$ cat src/rtl/trivium_pkg.sv
// Shared constants, FSM encoding and load-vector helper for the Trivium keystream generator.
// Tap constants use the 1-based s1..s288 numbering; bit s_i lives at vector index i-1.
package trivium_pkg;

    localparam int KEY_W   = 80;
    localparam int IV_W    = 80;
    localparam int STATE_W = 288;

    localparam int REG1_END = 93;
    localparam int REG2_END = 177;
    localparam int REG3_END = 288;

    localparam int S1_OUT   = 66;
    localparam int S1_FB    = 69;
    localparam int S1_AND_A = 91;
    localparam int S1_AND_B = 92;
    localparam int S1_LAST  = 93;
    localparam int S2_OUT   = 162;
    localparam int S2_FB    = 171;
    localparam int S2_AND_A = 175;
    localparam int S2_AND_B = 176;
    localparam int S2_LAST  = 177;
    localparam int S3_OUT   = 243;
    localparam int S3_FB    = 264;
    localparam int S3_AND_A = 286;
    localparam int S3_AND_B = 287;
    localparam int S3_LAST  = 288;

    typedef enum logic [1:0] {
        IDLE   = 2'd0,
        WARMUP = 2'd1,
        RUN    = 2'd2
    } fsm_state_e;

    // Key into s1..s80, IV into s94..s173, ones into s286..s288, zeros elsewhere.
    function automatic logic [STATE_W-1:0] load_state(input logic [KEY_W-1:0] key,
                                                      input logic [IV_W-1:0]  iv);
        logic [STATE_W-1:0] s;
        s = '0;
        s[KEY_W-1:0] = key;
        s[REG1_END+IV_W-1:REG1_END] = iv;
        s[STATE_W-1:STATE_W-3] = 3'b111;
        return s;
    endfunction

endpackage

$ cat src/rtl/trivium_round.sv
// One combinational Trivium round: produces the output bit z and the shifted state.
module trivium_round
    import trivium_pkg::*;
(
    input  logic [STATE_W-1:0] state,
    output logic [STATE_W-1:0] next_state,
    output logic               z
);

    logic t1;
    logic t2;
    logic t3;

    always_comb begin
        t1 = state[S1_OUT-1] ^ state[S1_LAST-1];
        t2 = state[S2_OUT-1] ^ state[S2_LAST-1];
        t3 = state[S3_OUT-1] ^ state[S3_LAST-1];
        z  = t1 ^ t2 ^ t3;
        t1 = t1 ^ (state[S1_AND_A-1] & state[S1_AND_B-1]) ^ state[S2_FB-1];
        t2 = t2 ^ (state[S2_AND_A-1] & state[S2_AND_B-1]) ^ state[S3_FB-1];
        t3 = t3 ^ (state[S3_AND_A-1] & state[S3_AND_B-1]) ^ state[S1_FB-1];
        // Each register shifts toward higher indices; the last bit of each falls off.
        next_state = {state[REG3_END-2:REG2_END], t2,
                      state[REG2_END-2:REG1_END], t1,
                      state[REG1_END-2:0],        t3};
    end

endmodule

$ cat src/rtl/trivium_keystream_gen.sv
// Trivium keystream generator: load key/IV, discard warm-up rounds, then serve bytes on a
// valid/read handshake. A byte is consumed on an edge where keystream_valid && keystream_read.
module trivium_keystream_gen
    import trivium_pkg::*;
#(
    parameter int BITS_PER_CYCLE = 8,
    parameter int WARMUP_ROUNDS  = 1152
) (
    input  logic             clk,
    input  logic             rst,
    input  logic             cfg_load,
    input  logic [KEY_W-1:0] cfg_key,
    input  logic [IV_W-1:0]  cfg_iv,
    input  logic             keystream_read,
    output logic [7:0]       keystream_byte,
    output logic             keystream_valid,
    output logic             busy
);

    localparam int WARM_CYCLES = WARMUP_ROUNDS / BITS_PER_CYCLE;
    localparam int CNT_W       = $clog2(WARM_CYCLES + 1);
    localparam int SLOTS       = 8 / BITS_PER_CYCLE;
    localparam int SLOT_W      = $clog2(SLOTS + 1);

    fsm_state_e         state_q;
    fsm_state_e         state_d;
    logic [CNT_W-1:0]   warm_cnt;
    logic [CNT_W-1:0]   warm_cnt_d;
    logic [STATE_W-1:0] cipher;
    logic [STATE_W-1:0] cipher_d;
    logic [7:0]         acc;
    logic [7:0]         acc_d;
    logic [SLOT_W-1:0]  slot_cnt;
    logic [SLOT_W-1:0]  slot_cnt_d;
    logic [7:0]         ks_byte;
    logic [7:0]         ks_byte_d;
    logic               ks_valid;
    logic               ks_valid_d;
    logic               advance;
    logic [7:0]         acc_next;

    logic [STATE_W-1:0]        chain [0:BITS_PER_CYCLE];
    logic [BITS_PER_CYCLE-1:0] z_bits;

    assign chain[0] = cipher;

    for (genvar g = 0; g < BITS_PER_CYCLE; g++) begin : g_round
        trivium_round u_round (
            .state      (chain[g]),
            .next_state (chain[g+1]),
            .z          (z_bits[g])
        );
    end

    // New z bits enter at the top so the earliest bit ends up in bit 0 once the byte fills.
    assign acc_next = 8'({z_bits, acc} >> BITS_PER_CYCLE);
    assign advance  = !ks_valid || keystream_read;

    always_comb begin
        state_d    = state_q;
        warm_cnt_d = warm_cnt;
        cipher_d   = cipher;
        acc_d      = acc;
        slot_cnt_d = slot_cnt;
        ks_byte_d  = ks_byte;
        ks_valid_d = ks_valid;

        if (cfg_load) begin
            state_d    = WARMUP;
            warm_cnt_d = '0;
            cipher_d   = load_state(cfg_key, cfg_iv);
            acc_d      = '0;
            slot_cnt_d = '0;
            ks_valid_d = 1'b0;
        end else begin
            case (state_q)
                IDLE: ;
                WARMUP: begin
                    cipher_d = chain[BITS_PER_CYCLE];
                    if (warm_cnt == CNT_W'(WARM_CYCLES - 1)) begin
                        state_d    = RUN;
                        warm_cnt_d = '0;
                    end else begin
                        warm_cnt_d = warm_cnt + 1'b1;
                    end
                end
                RUN: begin
                    if (advance) begin
                        cipher_d = chain[BITS_PER_CYCLE];
                        acc_d    = acc_next;
                        if (slot_cnt == SLOT_W'(SLOTS - 1)) begin
                            ks_byte_d  = acc_next;
                            ks_valid_d = 1'b1;
                            slot_cnt_d = '0;
                        end else begin
                            slot_cnt_d = slot_cnt + 1'b1;
                            if (keystream_read) begin
                                ks_valid_d = 1'b0;
                            end
                        end
                    end
                end
                default: state_d = IDLE;
            endcase
        end
    end

    always_ff @(posedge clk) begin
        if (rst) begin
            state_q  <= IDLE;
            warm_cnt <= '0;
            cipher   <= '0;
            acc      <= '0;
            slot_cnt <= '0;
            ks_byte  <= '0;
            ks_valid <= 1'b0;
        end else begin
            state_q  <= state_d;
            warm_cnt <= warm_cnt_d;
            cipher   <= cipher_d;
            acc      <= acc_d;
            slot_cnt <= slot_cnt_d;
            ks_byte  <= ks_byte_d;
            ks_valid <= ks_valid_d;
        end
    end

    assign keystream_byte  = ks_byte;
    assign keystream_valid = ks_valid;
    assign busy            = (state_q == WARMUP);

endmodule

$ cat config.mk
export PLATFORM = ihp-sg13g2
export DESIGN_NAME = trivium_keystream_gen
export DESIGN_NICKNAME = d
export VERILOG_FILES = /design/src/rtl/trivium_pkg.sv /design/src/rtl/trivium_round.sv /design/src/rtl/trivium_keystream_gen.sv
export SDC_FILE = /design/constraint.sdc
export NUM_CORES = 1
export LEC_CHECK = 0
export BUFFER_PORTS_ARGS = -buffer_cell sg13g2_buf_1
export CELL_PAD_IN_SITES_DETAIL_PLACEMENT = 1
export CELL_PAD_IN_SITES_GLOBAL_PLACEMENT = 1
export CORE_UTILIZATION = 43
export DETAILED_ROUTE_END_ITERATION = 7
export PLACE_DENSITY_LB_ADDON = 0.15
export SYNTH_ARGS = -nofsm -noshare
export SYNTH_HDL_FRONTEND = slang
export SYNTH_SLANG_ARGS = --single-unit
$ cat constraint.sdc
create_clock -name clk -period 0.9 [get_ports clk]
set_input_delay 0.09 -clock clk [delete_from_list [all_inputs] [get_ports clk]]
set_output_delay 0.09 -clock clk [all_outputs]
set_load 0.01 [all_outputs]
==> impl_metrics.ini, run 1 <==
[timing]
hold_viol_final = 0
rsz0062_at_grt = yes
fin_crit_sh_pct = 130
setup_viol = 306
drv_slew = 0
fmax_mhz = 852
worstMarginPinSlew_ns = 0.247
max-slew-margin-rel_pct = 90.1
fin_ws_ns = -0.274
drv_fanout = 0
skew_ns = 0.00800
hold_slack_ns = 0.0155
min_period_ns = 1.17

[min_path]
hold_path.class = in2reg
hp-start = cfg_key[54]

[global_routing]
grt_start_max_net_pins = 9
antenna_found_initial = 0
grt_pass1_wl_um = 111000
grt_overflow = 0
grtUsageTotal_pct = 11.2
grt_pass1_vias = 15000

[power]
leakage_nw = 1520
power_w = 0.0350
p_clk_share_pct = 32.7
p_comb_share_pct = 12.3
p_int_w = 0.0288
p_sw_w = 0.00629
powerDensity_nw_per_um2 = 840
sw_frac_of_total_pct = 18.0
peakVddDrop_uv = 16300
seq_power_share_pct = 55.0

[worst_setup_path]
slowest_stage = dfrbpq_2
cpMostUsedCell = buf_16
critical_path.startpoint_type = flip-flop
reg2reg_slack_ns = -0.27
slowest_delay_ns = 0.19
r2r-start = keystream_valid$_SDFFE_PP0P_
crit_chain = nor2b_2 > o21ai_1 > buf_8 > buf_16 > buf_16 > mux2_1 > a21oi_2
worst_ep_arrival_time_ns = 1.35
required_ns = 1.08
end_kind = flip-flop
crit_start = keystream_valid$_SDFFE_PP0P_
crit_type = reg2reg
path_max_fanout = 8

[finish]
drive_gt1_share_pct = 22.3
layout.nets = 2694
syn2layout_area_growth_pct = 48.1
layout_commonest_cell = buf_1
fillCellCount = 3972
multiInputGateArea_um2 = 12100
finish.instance_area_um2 = 41700
antenna_cells = 0
layout_common_cells = buf_1, tiehi, dfrbpq_1, o21ai_1, inv_1
seqCellArea_um2 = 15100

[synthesis]
ys_seq_elements = 307
netlist_area_um2 = 28200
synth_top_cells_by_area = dfrbpq_1, mux2_1, a21oi_1
yosys_warnings = 1
synth_comb_area_leader = compound AO/OA/AOI/OAI gates
synth.largest_area_cell = dfrbpq_1
synth_compound_area_share_pct = 15.6
synth_area_per_cell_um2 = 17.1
yosysTopAreaCellShare_pct = 53.4
synth_mux_area_share_pct = 9.47
synth.distinct_cells = 30
syn-instance-count = 1644
synth-main-ff-cell = dfrbpq_1
seq_area_frac_synth_pct = 53.4
synth_xor_xnor_area_share_pct = 4.84
synthSimpleGateAreaFrac_pct = 8.77

[status]
status = finished, violations left
failed_checks = negative setup slack

[floorplanning]
die_w_um = 291
rows = 67
nWellTaps = 0
die_y_um = 291
die_area_um2 = 84700
initial_core_util_pct = 43.6
core_um2 = 64700
top_level_ports = 174

[clock_tree]
cts_made_buffers = 48
h-tree-depth = 3
clock_path_buffers = 3
clock_sinks = 307
clockRootBuffer = buf_8
tritoncts = built
clkSlewWorstSetupHoldPaths_ns = 0.03
insertion_delay_ns = 0.31

[placement]
io_buffers = 173
placed_area_um2 = 34700
place_hpwl_um = 52900
gp_congestion = 0.485

[route]
dr.pass1.iters = 4
vias = 13800
drt_iter0_markers = 692
drt-total-wl_um = 74500
viasPerCell = 5.44
ant_nets = 0
avgRoutedWirePerCell_um = 29.4
drcViolationCount = 0

[run]
drv_cap = 0
routing by layer:
metal / vias up / routed length [um] / global-route usage [%]
Metal2: 6427 / 44000 / 30.3
Metal3: 169 / 29000 / 15.8
Metal1: 7176 / - / -
Metal4: 0 / 1410 / 0.333
Metal5: - / 0 / 0
repair_timing:
item	4_1_cts	5_1_grt
setup buffers	26	18
hold buffers	110	1
pin swaps	131	33
endpoints found under the setup margin	304	306
hold endpoints to repair	110	1
resized for setup	302	87
cell type report:
cell class	count	area share, %
Sequential cell	307	36.1
Multi-Input combinational cell	1042	29.1
Timing Repair Buffer	654	22.2
Inverter	170	2.23
Clock buffer	50	4.97
Tie cell	307	5.34
through the flow:
step / TNS [ns] / instances / util, % / setup slack, ns
after global placement: -67.85 / 2321 / 53.6 / -0.343
after CTS: -58.38 / 2512 / 63.6 / -0.258
final: -61.93 / 2530 / 64.5 / -0.274
after global routing: -84.72 / 2530 / 64.5 / -0.366
after detailed placement: -79.49 / 2326 / 53.7 / -0.408
after floorplan: -14.48 / 1950 / - / -0.0812
power by group through the flow:
| stage | logic (W) | registers [W] | clock network, W |
|---|---|---|---|
| floorplan | 0.00189 | 0.0194 | 0 |
| global placement | 0.00313 | 0.0194 | 0 |
| detailed placement | 0.00320 | 0.0194 | 0 |
| CTS | 0.00410 | 0.0193 | 0.0115 |
| global route | 0.00465 | 0.0193 | 0.0120 |
| finish | 0.00431 | 0.0193 | 0.0115 |
sequential cells by signal (all words and copies together) (netlist names):
register         flops
cipher             288
keystream_valid      1
keystream_byte       8
warm_cnt             8
state_q              2
cells by family after synthesis:
| kind of cell | after synthesis |
|---|---|
| other | 1 |
| xor gates and xnor gates | 94 |
| AOI/OAI and AO/OA | 480 |
| muxes | 147 |
| DFF | 307 |
| buffers and inverters | 294 |
| and+or+nand+nor | 321 |
critical path, delay by kind of cell, from the launching register on:
kind	cells	cell delay, ns
buffers and inverters	3	0.32
AO/OA/AOI/OAI	2	0.25
flip-flops	1	0.19
multiplexers	1	0.18
AND/OR/NAND/NOR	1	0.09
final timing paths:
| kind | endpoint | depth (start not counted) |
|---|---|---|
| min reg2reg | cipher[214]$_SDFFE_PP0P_ | 2 |
| min | cipher[54]$_SDFFE_PP0P_ | 3 |
| max | cipher[72]$_SDFFE_PP0P_ | 7 |
| max reg2reg | cipher[72]$_SDFFE_PP0P_ | 7 |
synthesized netlist by cell type, drive strengths merged, types with 9 or more instances:
cell type  count
mux2         147
nor2           9
o21ai        177
nand2        261
xnor2         53
dfrbpq       307
and2          16
a21oi        287
nor3          17
xor2          41
a22oi         16
buf          124
inv          170
No activity file was read; power rests on OpenSTA's default activity.
==> run 2, diff against run 1 <==
--- a/config.mk
+++ b/config.mk
@@ -8,6 +8,7 @@
 export BUFFER_PORTS_ARGS = -buffer_cell sg13g2_buf_1
 export CELL_PAD_IN_SITES_DETAIL_PLACEMENT = 1
 export CELL_PAD_IN_SITES_GLOBAL_PLACEMENT = 1
+export CORE_ASPECT_RATIO = 1.2
 export CORE_UTILIZATION = 43
 export DETAILED_ROUTE_END_ITERATION = 7
 export PLACE_DENSITY_LB_ADDON = 0.15
==> run 2 against run 1 <==
Compared with the run above: the flow still finishes with violations (negative setup slack); critical path depth rose by 1; combinational power up 4%; routed wire length is 3.3% higher; worst setup slack worse by 0.043 ns; via count grew 1.6%; final area rose by 1.6%; utilization is 1.3 points higher; sequential cell count is the same; hold slack better by 0.0016 ns; count of clock-buffer cells in the layout did not move; critical path type unchanged; largest cell class unchanged.
==> impl_metrics.ini, run 2 (synthesis results as in run 1) <==
[status]
failed_checks = negative setup slack
status = finished, violations left

[worst_setup_path]
crit_chain = nand2b_2 > buf_1 > o21ai_1 > buf_2 > buf_8 > buf_16 > mux2_1 > a21oi_2
reg2reg_slack_ns = -0.32
r2r_cells = 8
path_buf_inv = 4
path_max_fanout = 8
slowest_delay_ns = 0.19
required_ns = 1.08
cp_top_family = buffers and inverters
r2r-start = state_q[1]$_SDFFE_PP0P_
endpoint = cipher[140]$_SDFFE_PP0P_
worst_ep_arrival_time_ns = 1.40
crit_type = reg2reg
r2r_end = cipher[140]$_SDFFE_PP0P_
critical_path.startpoint_type = flip-flop
slowest_stage = dfrbpq_2
path_depth = 8
end_kind = flip-flop
crit_start = state_q[1]$_SDFFE_PP0P_

[route]
drt-total-wl_um = 76900
viasPerCell = 5.55
dr.pass1.iters = 4
ant_nets = 0
route.metal4.wl_um = 2300
routed-wl-metal3_um = 28200
avgRoutedWirePerCell_um = 30.5
drt_iter0_markers = 726
metal2_length_um = 46400
drcViolationCount = 0
vias = 14000

[finish]
layout_common_cells = buf_1, tiehi, dfrbpq_1, a21oi_2, o21ai_1
instances_no_fill = 2519
antenna_cells = 0
largest_reg_flops = 288
fillCellCount = 3905
syn2layout_area_growth_pct = 50.4
layout_commonest_cell = buf_1
largest_register = cipher
fin_util_pct = 65.8
layout.nets = 2683
drive_gt1_share_pct = 25.0

[global_routing]
antenna_found_initial = 1
grt_overflow = 0
grt_start_max_net_pins = 9
grt_pass1_wl_um = 111000
grtUsageTotal_pct = 11.3
grt_pass1_vias = 14700

[timing]
fin_ws_ns = -0.317
fmax_mhz = 822
drv_slew = 0
fin_setup_tns_ns = -71.27
skew_ns = 0.0111
max-slew-margin-rel_pct = 89.8
fin_crit_sh_pct = 135
rsz0062_at_grt = yes
hold_viol_final = 0
hold_slack_ns = 0.0171
min_period_ns = 1.22
setup_viol = 306
drv_fanout = 0
worstMarginPinSlew_ns = 0.256

[clock_tree]
clock_sinks = 307
tritoncts = built
clkSlewWorstSetupHoldPaths_ns = 0.03
clock_path_buffers = 3
insertion_delay_ns = 0.32
clockRootBuffer = buf_8
cts_made_buffers = 48
h-tree-depth = 3

[power]
leakage_nw = 1480
peakVddDrop_uv = 22100
powerDensity_nw_per_um2 = 831

[placement]
place_hpwl_um = 53100
io_buffers = 173
gp_congestion = 0.481
placed_cells = 2316
dp_slack_ns = -0.485

[floorplanning]
die_area_um2 = 84700
die_y_um = 315
rows = 73
nWellTaps = 0
core_um2 = 64400
initial_core_util_pct = 43.8
top_level_ports = 174
die_w_um = 269

[run]
drv_cap = 0

[min_path]
hold_path.class = in2reg
## run 2: tightest hold or removal path: stages
cell and delay (ns):
buf_1 0.06, o21ai_1 0.11, a21oi_1 0.04
## run 2: worst min-delay path by stage
| stage | slack (ns) | end | cells after the start | startpoint |
|---|---|---|---|---|
| finish | 0.02 | cipher[12]$_SDFFE_PP0P_ | 3 | cfg_key[12] |
| global route | 0.003 | cipher[157]$_SDFFE_PP0P_ | 3 | cfg_iv[64] |
| CTS | 0.00002 | cipher[12]$_SDFFE_PP0P_ | 3 | cfg_key[12] |
| detailed placement | 0.28 | cipher[228]$_SDFFE_PP0P_ | 2 | cipher[228]$_SDFFE_PP0P_ |
| global placement | 0.28 | cipher[231]$_SDFFE_PP0P_ | 2 | cipher[231]$_SDFFE_PP0P_ |
| floorplan | 0.22 | cipher[172]$_SDFFE_PP0P_ | 2 | cfg_iv[79] |
## run 2: per-layer routing
layer   GRT usage [%]  vias to the layer above  share of wire, %
Metal1              -                     7152                 -
Metal2           31.7                     6585                60
Metal3           14.9                      251                37
Metal4          0.557                        2               3.0
Metal5              0                        -            0.0039
## run 2: timing repair
action	in CTS	in global routing
hold endpoints to repair	111	1
setup endpoints to repair	306	307
hold buffers	111	1
setup buffers	31	19
resized for setup	350	153
pin swaps	177	31
## run 2: area by class of cell
type / instances / area, um2 / area share, %
flip-flops and latches: 307 / 15100 / 35.5
multi-input cells: 1042 / 12600 / 29.7
repair buffers: 643 / 9510 / 22.4
tie cells: 307 / 2230 / 5.26
clock buffers: 50 / 2070 / 4.89
inverters: 170 / 931 / 2.20
## run 2: metrics by stage
step	total power (W)	cell area, um2
5_1_grt	0.0361	42400
3_3_place_gp	0.0225	34500
2_1_floorplan	0.0212	30700
4_1_cts	0.0348	41200
6_report	0.0352	42400
3_5_place_dp	0.0225	34500
## run 2: power by group
part	switching (W)	total (W)	internal, W
Sequential	0.000166	0.0193	0.0191
Combinational	0.00209	0.00448	0.00239
Clock	0.00411	0.0114	0.00733
Total	0.00637	0.0352	0.0288
==> run 3, diff against run 2 <==
--- a/config.mk
+++ b/config.mk
@@ -6,10 +6,10 @@
 export NUM_CORES = 1
 export LEC_CHECK = 0
 export BUFFER_PORTS_ARGS = -buffer_cell sg13g2_buf_1
-export CELL_PAD_IN_SITES_DETAIL_PLACEMENT = 1
-export CELL_PAD_IN_SITES_GLOBAL_PLACEMENT = 1
+export CELL_PAD_IN_SITES_DETAIL_PLACEMENT = 2
+export CELL_PAD_IN_SITES_GLOBAL_PLACEMENT = 2
 export CORE_ASPECT_RATIO = 1.2
-export CORE_UTILIZATION = 43
+export CORE_UTILIZATION = 36
 export DETAILED_ROUTE_END_ITERATION = 7
 export PLACE_DENSITY_LB_ADDON = 0.15
 export SYNTH_ARGS = -nofsm -noshare
==> run 3 against run 2 <==
Compared with the run above: the run still ends with negative setup slack unresolved; non-clock buffer count fell by 38; critical path depth rose by 2; sequential cell count stayed put; register-to-register slack worse by 0.04 ns; utilization is 11 points lower; sequential share of layout area increased by 0.32 points; count of clock-buffer cells in the layout did not move; hold slack better by 0.027 ns; power up 2.8%; worst setup slack lost 0.043 ns; clock skew shrank 0.0025 ns; global-route usage shrank 1.6 points.
==> impl_metrics.ini, run 3 (synthesis results as in run 1) <==
[timing]
max-slew-margin-rel_pct = 88.9
drv_fanout = 0
rsz0062_at_grt = yes
fin_crit_sh_pct = 140
skew_ns = 0.00867
fmax_mhz = 793
worstMarginPinSlew_ns = 0.279
fin_ws_ns = -0.360
setup_viol = 306
min_period_ns = 1.26
hold_viol_final = 0
drv_slew = 0

[clock_tree]
clock_path_buffers = 3
cts_made_buffers = 48
clkSlewWorstSetupHoldPaths_ns = 0.03
clock_sinks = 307
tritoncts = built
h-tree-depth = 3
insertion_delay_ns = 0.27
clockRootBuffer = buf_16

[worst_setup_path]
critical_path.startpoint_type = flip-flop
crit_type = reg2reg
path_max_fanout = 6
required_ns = 1.03
r2r-start = state_q[1]$_SDFFE_PP0P_
end_kind = flip-flop
r2r_cells = 10
r2r_end = cipher[170]$_SDFFE_PP0P_
worst_ep_arrival_time_ns = 1.39
reg2reg_slack_ns = -0.36

[route]
dr.pass1.iters = 5
routed-wl-metal3_um = 30100
route.metal4.wl_um = 1110
metal2_length_um = 48900
avgRoutedWirePerCell_um = 32.3
ant_nets = 0
viasPerCell = 5.46
drt-total-wl_um = 80100
vias = 13500
drt_iter0_markers = 548
highest_layer = Metal4
drcViolationCount = 0

[global_routing]
grt_pass1_wl_um = 112000
grtUsageTotal_pct = 9.73
grt_start_max_net_pins = 9
antenna_found_initial = 0
grt_pass1_vias = 14900
grt_overflow = 0

[floorplanning]
initial_core_util_pct = 36.6
die_w_um = 290
nWellTaps = 0
core_um2 = 77100
die_area_um2 = 99200
top_level_ports = 174
rows = 80
die_y_um = 341

[placement]
gp_congestion = 0.471
place_hpwl_um = 57200
io_buffers = 173
placed_cells = 2331

[finish]
largest_register = cipher
drive_gt1_share_pct = 25.6
fin_util_pct = 54.5
syn2layout_area_growth_pct = 49.2
antenna_cells = 0
largest_reg_flops = 288
layout.nets = 2645
instances_no_fill = 2481
layout_commonest_cell = buf_1
layout_common_cells = buf_1, tiehi, dfrbpq_1, a21oi_2, o21ai_1

[min_path]
hold_path.class = in2reg
hold-path-endpoint = cipher[62]$_SDFFE_PP0P_
hp-start = cfg_key[62]
hold_depth = 3

[status]
status = finished, violations left
failed_checks = negative setup slack

[power]
leakage_nw = 2500
powerDensity_nw_per_um2 = 861
peakVddDrop_uv = 27100

[run]
drv_cap = 0
[run 3: through the flow]
stage                     cell area [um2]  hold WS (ns)  total power [W]  setup TNS (ns)  setup slack (ns)
final                               42000        0.0436           0.0362          -72.94            -0.360
after global routing                42000       0.00244           0.0371          -97.80            -0.447
after CTS                           40300      0.000294           0.0357          -63.48            -0.270
after detailed placement            34700         0.284           0.0227         -102.04            -0.875
after global placement              34700         0.280           0.0226          -61.92            -0.288
after floorplan                     30700         0.219           0.0212          -14.48           -0.0812
[run 3: layout make-up]
| type | instances | area [um2] |
|---|---|---|
| repair buffers | 605 | 9070 |
| fillers | 4516 | 35000 |
| flip-flops and latches | 307 | 15100 |
| clock buffers | 50 | 2270 |
| multi-input cells | 1042 | 12500 |
| tie cells | 307 | 2230 |
| inverters | 170 | 931 |
[run 3: worst max-delay path, stage by stage, from the launching register on]
cell	delay [ns]
dfrbpq_2	0.20
nand2b_2	0.11
inv_2	0.04
a21oi_2	0.08
buf_8	0.12
buf_8	0.08
buf_8	0.06
buf_16	0.07
buf_1	0.08
mux2_1	0.19
a21oi_2	0.09
[run 3: what timing repair did]
item                                    4_1_cts  5_1_grt
hold buffers                                 41        1
hold endpoints to repair                     41        1
pin swaps                                   110       95
gates resized for setup                     324      224
endpoints found under the setup margin      305      307
setup buffers                                30       40
[run 3: layer usage]
layer   up-vias  GRT usage, %
Metal1     7086             -
Metal2     6358          26.5
Metal3       99          13.6
Metal4        0         0.194
Metal5        -             0
[run 3: worst max path at each step]
stage	from	endpoint	slack (ns)	cells after the start
floorplan	state_q[0]$_SDFFE_PP0P_	cipher[287]$_SDFFE_PP0P_	-0.08	6
global placement	state_q[0]$_SDFFE_PP0P_	cipher[145]$_SDFFE_PP0P_	-0.29	6
detailed placement	state_q[0]$_SDFFE_PP0P_	cipher[239]$_SDFFE_PP0P_	-0.87	9
CTS	state_q[0]$_SDFFE_PP0P_	cipher[37]$_SDFFE_PP0P_	-0.27	9
global route	state_q[1]$_SDFFE_PP0P_	cipher[241]$_SDFFE_PP0P_	-0.45	9
finish	state_q[1]$_SDFFE_PP0P_	cipher[170]$_SDFFE_PP0P_	-0.36	10
[run 3: power by group]
group	switching, W	internal (W)
clock	0.00428	0.00808
sequential	0.000164	0.0191
combinational	0.00214	0.00239
total	0.00658	0.0296
